===== config.mk =====
export PLATFORM = asap7
export DESIGN_NAME = air_hockey_puck
export DESIGN_NICKNAME = d
export VERILOG_FILES = /design/src/rtl/air_hockey_puck.sv
export SDC_FILE = /design/constraint.sdc
export NUM_CORES = 1
export LEC_CHECK = 0
export ABC_AREA = 1
export BUFFER_PORTS_ARGS = -buffer_cell BUFx4_ASAP7_75t_R
export CORE_MARGIN = 0.75
export CORE_UTILIZATION = 60
export CORNER = TC
export DETAILED_ROUTE_END_ITERATION = 16
export MAX_ROUTING_LAYER = M5
export PLACE_DENSITY_LB_ADDON = 0.15
export SLEW_MARGIN = 20
export SYNTH_ARGS = -nofsm -noshare
export SYNTH_HDL_FRONTEND = slang
export SYNTH_SLANG_ARGS = --single-unit
export TNS_END_PERCENT = 50

===== constraint.sdc =====
# times in ps, capacitances in fF
create_clock -name clkPuck -period 1300 [get_ports clkPuck]
set_input_delay 390 -clock clkPuck [delete_from_list [all_inputs] [get_ports clkPuck]]
set_output_delay 390 -clock clkPuck [all_outputs]
set_load 1 [all_outputs]

===== src/rtl/air_hockey_puck.sv =====
// Puck engine: serve/play/goal/over sequencing, wall and paddle bounces, scoring, pixel hit test.
// Latency: position, scores and flags register one clkPuck after the tick; puckAppear is combinational.
// Backpressure: none; tick is a free-running move enable and sw15 gates play.
module air_hockey_puck #(
    parameter int          SPEED       = 1,
    parameter int          SERVE_TICKS = 30,
    parameter int          GOAL_TICKS  = 30,
    parameter int          WIN_SCORE   = 7,
    parameter logic [15:0] PUCK_COL    = 16'hFFFF
) (
    input  logic        clkPuck,
    input  logic        reset,
    input  logic        tick,
    input  logic        sw15,
    input  logic [6:0]  x,
    input  logic [6:0]  y,
    input  logic [6:0]  userPaddleX,
    input  logic [6:0]  userPaddleY,
    input  logic [6:0]  audioPaddleX,
    input  logic [6:0]  audioPaddleY,
    output logic [6:0]  puckX,
    output logic [6:0]  puckY,
    output logic        puckAppear,
    output logic [15:0] puck_col,
    output logic [3:0]  userScore,
    output logic [3:0]  audioScore,
    output logic        goalFlag,
    output logic        gameOver
);
    typedef enum logic [2:0] {S_IDLE, S_SERVE, S_PLAY, S_GOAL, S_OVER} state_t;

    localparam logic [6:0]        CX         = 7'd48;
    localparam logic [6:0]        CY         = 7'd32;
    localparam logic signed [7:0] SP         = 8'(SPEED);
    localparam logic signed [7:0] TOP_LIM    = 8'sd1 + SP;
    localparam logic signed [7:0] BOT_LIM    = 8'sd62 - SP;
    localparam logic signed [7:0] RGT_LIM    = 8'sd94 - SP;
    localparam logic [15:0]       SERVE_LAST = 16'(SERVE_TICKS - 1);
    localparam logic [15:0]       GOAL_LAST  = 16'(GOAL_TICKS - 1);
    localparam logic [3:0]        WIN        = 4'(WIN_SCORE);

    state_t      r_state;
    logic [6:0]  r_puckX, r_puckY;
    logic        r_dx_pos, r_dy_pos;
    logic [15:0] r_cnt;
    logic [3:0]  r_userScore, r_audioScore;
    logic        r_goalFlag, r_gameOver;

    logic signed [7:0] w_px, w_py, w_ux, w_uy, w_ax, w_ay, w_nx, w_ny, w_ddx, w_ddy;
    logic w_top, w_bot, w_uhit, w_ahit, w_lgoal, w_rgoal, w_ndx, w_ndy;

    assign w_px = $signed({1'b0, r_puckX});
    assign w_py = $signed({1'b0, r_puckY});
    assign w_ux = $signed({1'b0, userPaddleX});
    assign w_uy = $signed({1'b0, userPaddleY});
    assign w_ax = $signed({1'b0, audioPaddleX});
    assign w_ay = $signed({1'b0, audioPaddleY});

    // Both axes are resolved from the pre-move position, so the paddle Y window uses the current puckY.
    always_comb begin
        w_top = !r_dy_pos && (w_py < TOP_LIM);
        w_bot = r_dy_pos && (w_py > BOT_LIM);
        w_ndy = r_dy_pos;
        w_ny  = r_dy_pos ? w_py + SP : w_py - SP;
        if (w_top) begin
            w_ndy = 1'b1;
            w_ny  = w_py + SP;
        end else if (w_bot) begin
            w_ndy = 1'b0;
            w_ny  = w_py - SP;
        end

        w_uhit = !r_dx_pos && (w_px >= w_ux + 8'sd2) && (w_px <= w_ux + 8'sd2 + SP)
                 && (w_py >= w_uy - 8'sd11) && (w_py <= w_uy + 8'sd10);
        w_ahit = r_dx_pos && (w_px <= w_ax - 8'sd2) && (w_px >= w_ax - 8'sd2 - SP)
                 && (w_py >= w_ay - 8'sd11) && (w_py <= w_ay + 8'sd10);
        w_lgoal = !r_dx_pos && !w_uhit && (w_px < TOP_LIM);
        w_rgoal = r_dx_pos && !w_ahit && (w_px > RGT_LIM);
        w_ndx = r_dx_pos;
        w_nx  = r_dx_pos ? w_px + SP : w_px - SP;
        if (w_uhit) begin
            w_ndx = 1'b1;
            w_nx  = w_px + SP;
        end else if (w_ahit) begin
            w_ndx = 1'b0;
            w_nx  = w_px - SP;
        end
    end

    always_ff @(posedge clkPuck) begin
        if (reset) begin
            r_state      <= S_IDLE;
            r_puckX      <= CX;
            r_puckY      <= CY;
            r_dx_pos     <= 1'b1;
            r_dy_pos     <= 1'b0;
            r_cnt        <= '0;
            r_userScore  <= '0;
            r_audioScore <= '0;
            r_goalFlag   <= 1'b0;
            r_gameOver   <= 1'b0;
        end else begin
            case (r_state)
                S_IDLE: begin
                    r_puckX <= CX;
                    r_puckY <= CY;
                    r_cnt   <= '0;
                    if (sw15) r_state <= S_SERVE;
                end
                S_SERVE: begin
                    if (tick) begin
                        if (r_cnt == SERVE_LAST) begin
                            r_state <= S_PLAY;
                            r_cnt   <= '0;
                        end else begin
                            r_cnt <= r_cnt + 16'd1;
                        end
                    end
                end
                S_PLAY: begin
                    if (tick && sw15) begin
                        // A goal tick freezes position and dy; only score and serve direction change.
                        if (w_lgoal) begin
                            r_audioScore <= (r_audioScore == 4'd15) ? 4'd15 : r_audioScore + 4'd1;
                            r_dx_pos     <= 1'b0;
                            r_state      <= S_GOAL;
                            r_goalFlag   <= 1'b1;
                            r_cnt        <= '0;
                        end else if (w_rgoal) begin
                            r_userScore <= (r_userScore == 4'd15) ? 4'd15 : r_userScore + 4'd1;
                            r_dx_pos    <= 1'b1;
                            r_state     <= S_GOAL;
                            r_goalFlag  <= 1'b1;
                            r_cnt       <= '0;
                        end else begin
                            r_puckX  <= w_nx[6:0];
                            r_puckY  <= w_ny[6:0];
                            r_dx_pos <= w_ndx;
                            r_dy_pos <= w_ndy;
                        end
                    end
                end
                S_GOAL: begin
                    if (tick) begin
                        if (r_cnt == GOAL_LAST) begin
                            r_cnt      <= '0;
                            r_goalFlag <= 1'b0;
                            if (r_userScore == WIN || r_audioScore == WIN) begin
                                r_state    <= S_OVER;
                                r_gameOver <= 1'b1;
                            end else begin
                                r_state  <= S_SERVE;
                                r_puckX  <= CX;
                                r_puckY  <= CY;
                                r_dy_pos <= !r_dy_pos;
                            end
                        end else begin
                            r_cnt <= r_cnt + 16'd1;
                        end
                    end
                end
                S_OVER: begin
                    if (!sw15) begin
                        r_state      <= S_IDLE;
                        r_gameOver   <= 1'b0;
                        r_userScore  <= '0;
                        r_audioScore <= '0;
                        r_puckX      <= CX;
                        r_puckY      <= CY;
                        r_cnt        <= '0;
                    end
                end
                default: r_state <= S_IDLE;
            endcase
        end
    end

    assign w_ddx = $signed({1'b0, x}) - w_px;
    assign w_ddy = $signed({1'b0, y}) - w_py;

    assign puckAppear = (r_state != S_GOAL) && (w_ddx >= -8'sd1) && (w_ddx <= 8'sd1)
                        && (w_ddy >= -8'sd1) && (w_ddy <= 8'sd1);
    assign puckX      = r_puckX;
    assign puckY      = r_puckY;
    assign puck_col   = PUCK_COL;
    assign userScore  = r_userScore;
    assign audioScore = r_audioScore;
    assign goalFlag   = r_goalFlag;
    assign gameOver   = r_gameOver;
endmodule

=== Word-level counts from Yosys, hierarchy flattened ===
Cells that the tools add are included.

* Magnitude comparators: 16
* Reduce and logical (&&, ||, !) cells: 41
* Add/subtract/negate cells: 17
* Eq/ne operators: 26
* Muxes and demuxes: 74

{| class="wikitable"
|+ Operator list
! cell !! count
|-
| two-way mux 7 bit || 20
|-
| two-way mux 16 bit || 6
|-
| case mux 16 bit (4 select lines) || 1
|-
| case mux 7 bit (4 select lines) || 2
|-
| greater-or-equal comparator 8 bit || 4
|-
| <= comparator 8 bit || 4
|-
| two-way mux 4 bit || 8
|-
| two-way mux 3 bit || 10
|-
| != test 2 bit (second input constant) || 13
|-
| AND reduction 8 bit || 3
|-
| two-way mux 1 bit || 21
|-
| AND reduction 5 bit || 4
|-
| logical AND 1 bit || 19
|-
| adder 16 x 1 -> 16 bit (second input constant) || 1
|-
| adder 7 x 4 -> 8 bit (second input constant) || 2
|-
| == test 16 x 5 -> 1 bit (second input constant) || 1
|-
| greater-or-equal comparator 8 x 1 -> 1 bit (second input constant) || 2
|-
| <= comparator 8 x 2 -> 1 bit (second input constant) || 2
|-
| case mux 4 bit (2 select lines) || 2
|-
| subtractor 7 x 4 -> 8 bit (second input constant) || 2
|-
| subtractor 7 x 7 -> 8 bit || 2
|-
| case mux 3 bit (5 select lines) || 1
|-
| adder 7 x 1 -> 7 bit (second input constant) || 2
|-
| < comparator 7 x 2 -> 1 bit (second input constant) || 2
|-
| 25 further kinds || 40
|}

* Input port bits: 46
* Word-level logic and storage cells: 184
* Register bits after elaboration: 45

=== Longest topological paths before layout ===
Gate-level depths: netlist (run 1).

* Depth in word-level cells: 13
* Gate-level depth with buffers: 21
* Mapped depth without buffers: 20

=== Least setup slack after synthesis (run 1) ===
No wires, ideal clock.

* Kind: input -> output
* From: input port y[0]
* To: output port puckAppear
* Cell stages on the path: 15
* Data arrival time: 778.3 ps
* Setup slack: 131.7 ps
* Cell sequence: OR2x2 > BUFx2 > FAx1 > INVx1 > FAx1 > INVx1 > FAx1 > FAx1 > FAx1 > INVx1 > FAx1 > OR3x1 > OR5x1 > AOI21x1 > OA211x2

* Longest elaborated chain between the ends: 4

{| class="wikitable"
|+ RTL lines
! item !! line !! RTL
|-
| from (decl) || 16 || <nowiki>input logic [6:0] y,</nowiki>
|-
| subtractor 7 x 7 -> 8 bit * || 179 || <nowiki>assign w_ddy = $signed({1'b0, y}) - w_py;</nowiki>
|-
| greater-or-equal comparator 8 x 1 -> 1 bit || 182 || <nowiki>&& (w_ddy >= -8'sd1) && (w_ddy <= 8'sd1);</nowiki>
|-
| logical AND 1 bit || 182 ||
|-
| logical AND 1 bit * || 182 ||
|-
| to (decl) || 23 || <nowiki>output logic puckAppear,</nowiki>
|}

Mark *: on every way between the ends. The rest lies on a longest branch, timed or not.

=== Worst setup path in the final report (run 1) ===
Same ends and word-level chain as after synthesis.

==> summary.md, run 1 <==
| Metric | Value |
|---|---|
| CP arrival | `845 ps` |
| Largest fanout on the critical path | `2` |
| Critical path type | `in2out` |
| Final HPWL DP | `1340 um` |
| CORE AREA | `148 um^2` |
| Largest family of logic cells by synthesized area | `simple AND/OR/NAND/NOR gates` |
| Gates resized, CTS repair | `0` |
| Max-slew headroom | `46.5%` |
| Share of power burned in the clock network | `10.1%` |
| Root Driver | `BUFx4` |
| Ys flop type | `DFFHQNx1` |
| Final-report hold violation count | `0` |
| CP startpoint kind | `primary input` |
| Wirelength per Cell | `1.74 um` |
| Synth Register Bits | `45` |
| Combinational Power Share | `66.8%` |
| Final Critical Period | `1235 ps` |
| Worst setup path start | `y[0]` |
| Slowest cell on the critical path | `FAx1` |
| Clock transition at path regs | `25 ps` |
| Vias post-DR | `6570` |
| Post-synth ARST share | `0%` |
| DRC Markers | `0` |
| Initial Util | `60.6%` |
| Cell with the most instances after synthesis | `INVx1` |
| Routability cong. | `0.603` |
| Final Max Slew Viols | `0` |
| R2R cell count | `13` |
| Final setup fails | `0` |
| Vias in the first global route | `6520` |
| CTS tree | `built` |
| Synth top area cells | `DFFHQNx1, NAND2x1, AOI21x1, NOR2x1, OAI21x1` |
| Design area | `97.0 um^2` |
| Clock Latency Late Sink | `58 ps` |
| Sequential share of power | `23.2%` |
| Area grow syn2layout | `7.88%` |
| I/O pin cnt | `87` |
| Clock buffer depth | `2` |
| Sw frac | `49.8%` |
| Hold-fix buffers at CTS | `0` |
| YS warnings | `1` |
| # nets final | `921` |
| DRT antenna net count | `0` |
| Cell taking the most area after synthesis | `DFFHQNx1` |
| Vias per std cell | `6.89` |
| Sequential fraction of the synthesis area | `14.6%` |
| Total Wirelength | `1660 um` |
| Post-Syn Area per Cell | `0.110 um^2` |
| M4 wire length | `104 um` |
| Die width | `13.7 um` |
| Setup TNS | `0 ps` |
| Min-Delay Path Class | `reg2reg` |
| Critical Path Most Common Cell | `FAx1` |
| Compound-Gate Fraction of Synth Area | `24.5%` |
| Run status | `complete, no violations` |
| GRT Overall Usage | `14.3%` |
| Die area | `189 um^2` |
| M3 routed WL | `887 um` |
| Post-Syn Area | `89.9 um^2` |
| FP Rows | `45` |
| Area share of the largest cell type after synthesis | `14.6%` |
| Iter 0 DRT Violations | `124` |
| Diodes inserted | `0` |
| DRT M2 WL | `618 um` |
| Post-synthesis cell count | `820` |
| Buf+Inv Stages, Crit Path | `5` |
| H-tree depth | `2` |
| Switching power | `0.147 mW` |
| Pin count of the biggest net entering global routing | `32` |
| Max-cap violation count | `0` |
| First drt pass iteration count | `4` |
| Pwr Density | `3050 mW/mm^2` |
| Worst r2r src | `puckY[2]` |
| Port bufs | `70` |
| Top post-synthesis cells by count | `INVx1, NAND2x1, NOR2x1` |
| Crit path cell chain | `BUFx4 -> OR2x2 -> FAx1 -> INVx1 -> FAx1 -> INVx1 -> FAx1 -> FAx1 -> FAx1 -> INVx1 -> FAx1 -> OR3x1 -> OR5x1 -> AOI21x1 -> OA211x2 -> BUFx4` |
| Cts bufs inserted | `5` |
| Tcrit/Tclk final | `95.0%` |
| Setup bufs post-CTS | `0` |
| Worst Tran Pin Value | `171 ps` |
| Worst R2R End | `puckX[5]` |
| Fmax | `810 MHz` |
| Xor/xnor cell area share of the yosys netlist | `6.97%` |
| Worst path max stage delay | `52 ps` |
| First-pass GRT wire length | `2830 um` |
| RSZ-0062 raised after global routing | `no` |
| Gr ovfl total | `0` |
| Data required, critical path | `910 ps` |
| Maximum vdd drop | `1.02 mV` |
| R2r setup slk | `782 ps` |
| Placement-stage cell area | `95.9 um^2` |
| Die height | `13.7 um` |
| Share of cells above drive strength 1 | `24.9%` |
| Critical Path Sink Type | `output port` |
| Worst Skew | `3.64 ps` |
| WP depth | `16` |
| Adder-cell share of the synthesized area | `3.54%` |
| Cell family with most CP delay | `adder cells` |
| Num Clock Sinks | `45` |
| Yosys cell types | `40` |
| Critical Path End | `puckAppear` |
| Power Internal | `0.148 mW` |
| Leak | `82.2 nW` |
| Fraction of the mapped netlist area in simple logic gates | `39.2%` |
## stage by stage
step                instances  util (%)  worst slack [ps]  power, mW  hold slack (ps)
global route              953      65.4              52.5      0.308             62.5
CTS                       953      65.4              67.1      0.297             59.1
finish                    953      65.4              65.2      0.296             58.9
floorplan                 835         -               132      0.250             56.3
detailed placement        945      64.7              69.0      0.268             58.0
global placement          945      64.7              79.9      0.265             58.3
## power by group through the flow
stage / combinational, mW / sequential, mW / clock [mW]
2_1_floorplan: 0.189 / 0.0610 / 0
4_1_cts: 0.198 / 0.0687 / 0.0300
3_5_place_dp: 0.197 / 0.0706 / 0
6_report: 0.198 / 0.0686 / 0.0297
3_3_place_gp: 0.195 / 0.0704 / 0
5_1_grt: 0.207 / 0.0695 / 0.0313
## state kept, by name (all words and copies together) (netlist names)
name / count
audioScore: 4
gameOver: 1
goalFlag: 1
puckX: 7
puckY: 7
r_cnt: 16
r_dx_pos: 1
r_dy_pos: 1
r_state: 3
userScore: 4
## worst min path at each step
stage / from / to / cells after the start
floorplan: audioScore[2] / audioScore[2] / 1
global placement: audioScore[2] / audioScore[2] / 1
detailed placement: audioScore[2] / audioScore[2] / 1
CTS: audioScore[2] / audioScore[2] / 1
global route: audioScore[2] / audioScore[2] / 1
finish: audioScore[2] / audioScore[2] / 1
## placed cells by master (no fill, tap or decap), drive strengths merged
master	instances
INV	123
NAND2	113
NOR2	104
AOI21	79
BUF	78
OAI21	53
DFFHQN	45
NAND3	38
AND2	37
XOR2	32
AO21	26
AND3	25
OA21	22
TIEHI	16
FA	13
NOR3	9
XNOR2	7
OR3	7
OA211	6
AND4	6
OR2	4
AND5	4
MAJ	4
AOI211	4
AOI22	3
OR4	2
OR5	1
OAI22	1
AO32	1
## final cells by class
class / instances / area, um^2
inverters: 123 / 5.58
well taps: 90 / 2.62
flip-flops and latches: 45 / 13.1
tie cells: 16 / 0.700
clock buffers: 8 / 1.09
repair buffers: 70 / 7.14
multi-input cells: 601 / 66.7
fillers: 837 / 51.3
## cell families after synthesis
logic type      count (synthesis)
flops                          45
buf+inv                       173
fa+ha+maj                      17
simple gates                  350
other cells                     1
xor+xnor                       39
compound gates                195
## routing by layer
metal | up-vias | GRT usage, % | part of all wire, %
M6 | 0 | - | 0
M3 | 307 | 24.8 | 53
M2 | 3551 | 23.6 | 37
M7 | - | - | 0
M4 | 62 | 1.53 | 6.3
M1 | 2650 | - | -
M5 | 0 | 2.58 | 3.0
(Power assumes the default switching activity.)
==> inputs of run 2 (changes only) <==
Settings changed: CORE_MARGIN 0.75 to 1.2, REMOVE_ABC_BUFFERS set to 1.
==> run 2 against run 1 <==
- worst setup slack lost 0.73 ps
- sequential share of layout area grew 0.063 points
- global-route usage shrank 1.3 points
- first-iteration DRC count grew 3.2%
- flip-flop and latch count is the same
- via count shrank 0.40%
- power shrank 2.3%
- combinational power is essentially flat
- clock power shrank 26%
- critical path depth is the same
- routed wire length grew 3.1%
==> summary.md, run 2 (synthesis gave the netlist of run 1 again) <==
| Metric | Value |
|---|---|
| Run status | `complete, no violations` |
| Highest-count cells in the layout ignoring fill and taps | `INVx1, NAND2x1, NOR2x1` |
| Critical path type | `in2out` |
| Max-slew headroom | `46.6%` |
| Pin count of the biggest net entering global routing | `32` |
| CP arrival | `845 ps` |
| Pwr Density | `3000 mW/mm^2` |
| Tot Pwr | `0.289 mW` |
| Data required, critical path | `910 ps` |
| Die width | `14.6 um` |
| Design area | `96.5 um^2` |
| Initial Util | `62.3%` |
| Die area | `214 um^2` |
| Routability cong. | `0.632` |
| Final setup fails | `0` |
| Fmax | `809 MHz` |
| Vias post-DR | `6544` |
| Min-Delay Path Class | `reg2reg` |
| DRT antenna net count | `0` |
| Vias in the first global route | `6570` |
| Wirelength per Cell | `1.80 um` |
| Area grow syn2layout | `7.38%` |
| Num Clock Sinks | `45` |
| Leak | `81.5 nW` |
| Hold-fix buffers at CTS | `0` |
| Worst r2r src | `puckY[2]` |
| RSZ-0062 raised after global routing | `no` |
| Setup TNS | `0 ps` |
| Share of cells above drive strength 1 | `24.8%` |
| First drt pass iteration count | `4` |
| Fillcell total | `824` |
| Worst path max stage delay | `53 ps` |
| Port bufs | `70` |
| Largest register FFs | `16` |
| Crit path cell chain | `BUFx4 -> OR2x2 -> FAx1 -> INVx1 -> FAx1 -> INVx1 -> FAx1 -> FAx1 -> FAx1 -> INVx1 -> FAx1 -> OR3x1 -> OR5x1 -> AOI21x1 -> OA211x2 -> BUFx4` |
| Final-report hold violation count | `0` |
| Largest fanout on the critical path | `2` |
| Iter 0 DRT Violations | `128` |
| GRT Overall Usage | `13.0%` |
| Die height | `14.6 um` |
| Final Critical Period | `1235 ps` |
| Clock transition at path regs | `26 ps` |
| Critical Path Most Common Cell | `FAx1` |
| # nets final | `921` |
| Final HPWL DP | `1400 um` |
| Clock buffer depth | `2` |
| I/O pin cnt | `87` |
| CTS tree | `built` |
| Gr ovfl total | `0` |
| CORE AREA | `144 um^2` |
| Root Driver | `BUFx4` |
| Cts bufs inserted | `5` |
| Max-cap violation count | `0` |
| Min-delay src | `userScore[3]` |
| First-pass GRT wire length | `2890 um` |
| Setup bufs post-CTS | `0` |
| Worst setup path start | `y[0]` |
| Maximum vdd drop | `0.960 mV` |
| Diodes inserted | `0` |
| Total Wirelength | `1710 um` |
| Worst Skew | `3.77 ps` |
| Placement-stage cell area | `95.8 um^2` |
| Vias per std cell | `6.89` |
| Tcrit/Tclk final | `95.0%` |
| Clock Latency Late Sink | `57 ps` |
| Critical Path Sink Type | `output port` |
| Final Max Slew Viols | `0` |
| Gates resized, CTS repair | `0` |
| Worst Tran Pin Value | `171 ps` |
| FP Rows | `44` |
| Register bank with the most flops | `r_cnt` |
| H-tree depth | `2` |
| Slowest cell on the critical path | `FAx1` |
| DRC Markers | `0` |
| CP startpoint kind | `primary input` |
| Most common cell after layout, fill and taps aside | `INVx1` |
-- run 2: cell count changes in the layout (fill, tap and decap cells not counted), sizes merged --
cell and change:
BUF -1
-- run 2: area by class of cell --
type | count | area, um^2 | area share [%]
Sequential cell | 45 | 13.1 | 13.6
Multi-Input combinational cell | 601 | 66.7 | 69.1
Inverter | 123 | 5.58 | 5.78
Timing Repair Buffer | 70 | 7.14 | 7.40
Tie cell | 16 | 0.700 | 0.725
Tap cell | 88 | 2.57 | 2.66
Clock buffer | 7 | 0.700 | 0.725
-- run 2: per-layer routing --
layer,wire length [um],global-route usage (%),vias up
M1,-,-,2649
M2,633,21.5,3529
M3,900,22.4,304
M4,108,1.45,62
M5,68,2.42,0
M6,0,-,0
M7,0,-,-
-- run 2: critical path, delay by kind of cell --
| kind | cells | cell delay, ps |
|---|---|---|
| adder cells (fa/ha/maj) | 6 | 197 |
| AO/OA/AOI/OAI | 2 | 41 |
| AND/OR/NAND/NOR | 3 | 108 |
| buffers and inverters | 5 | 108 |
-- run 2: stage by stage --
step                      setup WS (ps)  util (%)  instances  hold slack (ps)
after floorplan                     139         -        785             55.8
after global placement             81.6      66.4        943             58.7
after detailed placement           64.4      66.4        943             59.5
after CTS                          63.0      66.9        950             59.7
after global routing               45.8      66.9        950             64.1
final                              64.5      66.9        950             59.5
-- run 2: where the power goes --
part           internal, mW  switching [mW]  total [mW]
sequential           0.0531          0.0156      0.0687
combinational        0.0792           0.119       0.198
clock               0.00917          0.0129      0.0221
-- run 2: final timing paths --
check / to / slack, ps / cells past startpoint
max: puckAppear / 65 / 16
min: userScore[3] / 59 / 1
max reg2reg: puckX[1] / 780 / 13
min reg2reg: userScore[3] / 59 / 1
==> inputs of run 3 (changes only) <==
Settings changed: CORE_UTILIZATION 60 to 54.
Clock period 1300 ps to 1130 ps, I/O delays scaled along.
==> run 3 against run 2 <==
- first-iteration DRC count is 32% lower
- flip-flop and latch count stayed put
- worst hold slack worse by 1.3 ps
- utilization is 7.3 points lower
- worst setup slack worse by 57 ps
- critical endpoint unchanged
- largest power group unchanged
==> summary.md, run 3 (synthesis gave the netlist of run 1 again) <==
| Metric | Value |
|---|---|
| Vias in the first global route | `6395` |
| Most common cell after layout, fill and taps aside | `INVx1` |
| Worst Tran Pin Value | `170 ps` |
| Die width | `15.3 um` |
| First-pass GRT wire length | `2850 um` |
| Total Wirelength | `1730 um` |
| Die height | `15.3 um` |
| GRT Overall Usage | `11.9%` |
| Pin count of the biggest net entering global routing | `32` |
| Critical path type | `in2out` |
| Register bank with the most flops | `r_cnt` |
| Port bufs | `70` |
| Share of cells above drive strength 1 | `25.0%` |
| Hold slack | `58.2 ps` |
| Diodes inserted | `0` |
| Run status | `complete, no violations` |
| Max-slew headroom | `46.9%` |
| Root Driver | `BUFx4` |
| Switching power | `0.170 mW` |
| Tcrit/Tclk final | `99.3%` |
| Vias post-DR | `6465` |
| Final setup fails | `0` |
| Clock buffer depth | `2` |
| Iter 0 DRT Violations | `87` |
| Worst R2R End | `puckX[4]` |
| Final-report hold violation count | `0` |
| CP arrival | `784 ps` |
| Clock Latency Late Sink | `58 ps` |
| I/O pin cnt | `87` |
| RSZ-0062 raised after global routing | `yes` |
| R2r setup slk | `614 ps` |
| Pwr Density | `3430 mW/mm^2` |
| R2R cell count | `13` |
| Highest-count cells in the layout ignoring fill and taps | `INVx1, NAND2x1, NOR2x1` |
| Initial Util | `55.1%` |
| Max-cap violation count | `0` |
| H-tree depth | `2` |
| Vias per std cell | `6.75` |
| Hold-fix buffers at CTS | `0` |
| Critical Path End | `puckAppear` |
| Min-Delay Path Class | `reg2reg` |
| Sw frac | `50.9%` |
| Num Clock Sinks | `45` |
| Leak | `82.5 nW` |
| DRT antenna net count | `0` |
| CORE AREA | `163 um^2` |
| Worst setup path start | `y[0]` |
| Largest fanout on the critical path | `2` |
| DRC Markers | `0` |
| Placed cell count | `949` |
| Critical Path Sink Type | `output port` |
| Data required, critical path | `791 ps` |
| Cts bufs inserted | `5` |
| Worst r2r src | `puckY[2]` |
| CP startpoint kind | `primary input` |
| Maximum vdd drop | `1.04 mV` |
| CTS tree | `built` |
| Final Max Slew Viols | `0` |
| First drt pass iteration count | `4` |
| Gr ovfl total | `0` |
| Wirelength per Cell | `1.80 um` |
| Sequential share of power | `23.7%` |
| Die area | `234 um^2` |
| Share of power burned in the clock network | `8.1%` |
| Tot Pwr | `0.334 mW` |
| Fmax | `891 MHz` |
| Layout Cells excl Fill | `958` |
| Combinational Power Share | `68.2%` |
| Largest register FFs | `16` |
| FP Rows | `47` |
| Final HPWL DP | `1420 um` |
| Power Internal | `0.164 mW` |
| Area grow syn2layout | `8.08%` |
| Routability cong. | `0.609` |
| Final Critical Period | `1123 ps` |
| Worst Skew | `3.64 ps` |
| Clock transition at path regs | `25 ps` |
| # nets final | `922` |
## run 3: cell types whose count changed in the layout (fill, tap and decap cells not counted), sizes merged
cell	change
BUF	+1
INV	+1
## run 3: per-stage QoR
step	utilization, %	setup TNS [ps]	setup slack, ps	area, um^2
floorplan	-	0	70.8	86.1
global placement	58.9	0	12.8	96.0
detailed placement	58.9	-7.55	-7.55	96.0
CTS	59.6	0	0.381	97.2
global route	59.6	-9.54	-9.54	97.2
finish	59.6	0	7.40	97.2
## run 3: how the worst min path moves through the flow
stage                     cells past startpoint            end  slack, ps          start
after detailed placement                      1  audioScore[2]         58  audioScore[2]
after global routing                          1  audioScore[2]         62  audioScore[2]
after CTS                                     1  audioScore[2]         59  audioScore[2]
final                                         1  audioScore[2]         58  audioScore[2]
after global placement                        1  audioScore[2]         59  audioScore[2]
after floorplan                               1  audioScore[2]         56  audioScore[2]
## run 3: power groups by stage
stage	Clock, mW	Combinational, mW	Sequential (mW)
floorplan	0	0.192	0.0782
global placement	0	0.225	0.0812
detailed placement	0	0.227	0.0813
CTS	0.0272	0.229	0.0792
global route	0.0287	0.239	0.0802
finish	0.0269	0.228	0.0791
## run 3: cell type report
cell class	count	area, um^2
clock inverters	1	0.0729
well taps	94	2.74
inverters	123	5.58
fillers	926	65.9
tie cells	16	0.700
clock buffers	7	0.700
flip-flops and latches	45	13.1
repair buffers	71	7.44
multi-input cells	601	66.8
## run 3: worst max-delay path: stages
cell,delay [ps]
BUFx12f,13
OR2x6,26
FAx1,22
INVx1,19
FAx1,23
INVx1,22
FAx1,34
FAx1,38
FAx1,31
INVx1,22
FAx1,55
OR3x1,37
OR5x1,41
AOI21x1,15
OA211x2,29
BUFx6f,16
## run 3: repair_timing
| action | 4_1_cts | 5_1_grt |
|---|---|---|
| resized for setup | 6 | 0 |
| endpoints found under the setup margin | 1 | 1 |
| pin swaps | 9 | 6 |
| setup buffers | 1 | 0 |
## run 3: metal layers
layer  wire length, um  vias to the layer above  share of wire, %  GRT usage [%]
M2                 631                     3472                37           19.3
M5                  60                        0               3.5           2.11
M1                   -                     2652                 -              -
M6                   0                        0                 0              -
M7                   0                        -                 0              -
M3                 918                      280                53           20.7
M4                 115                       61               6.7           1.58
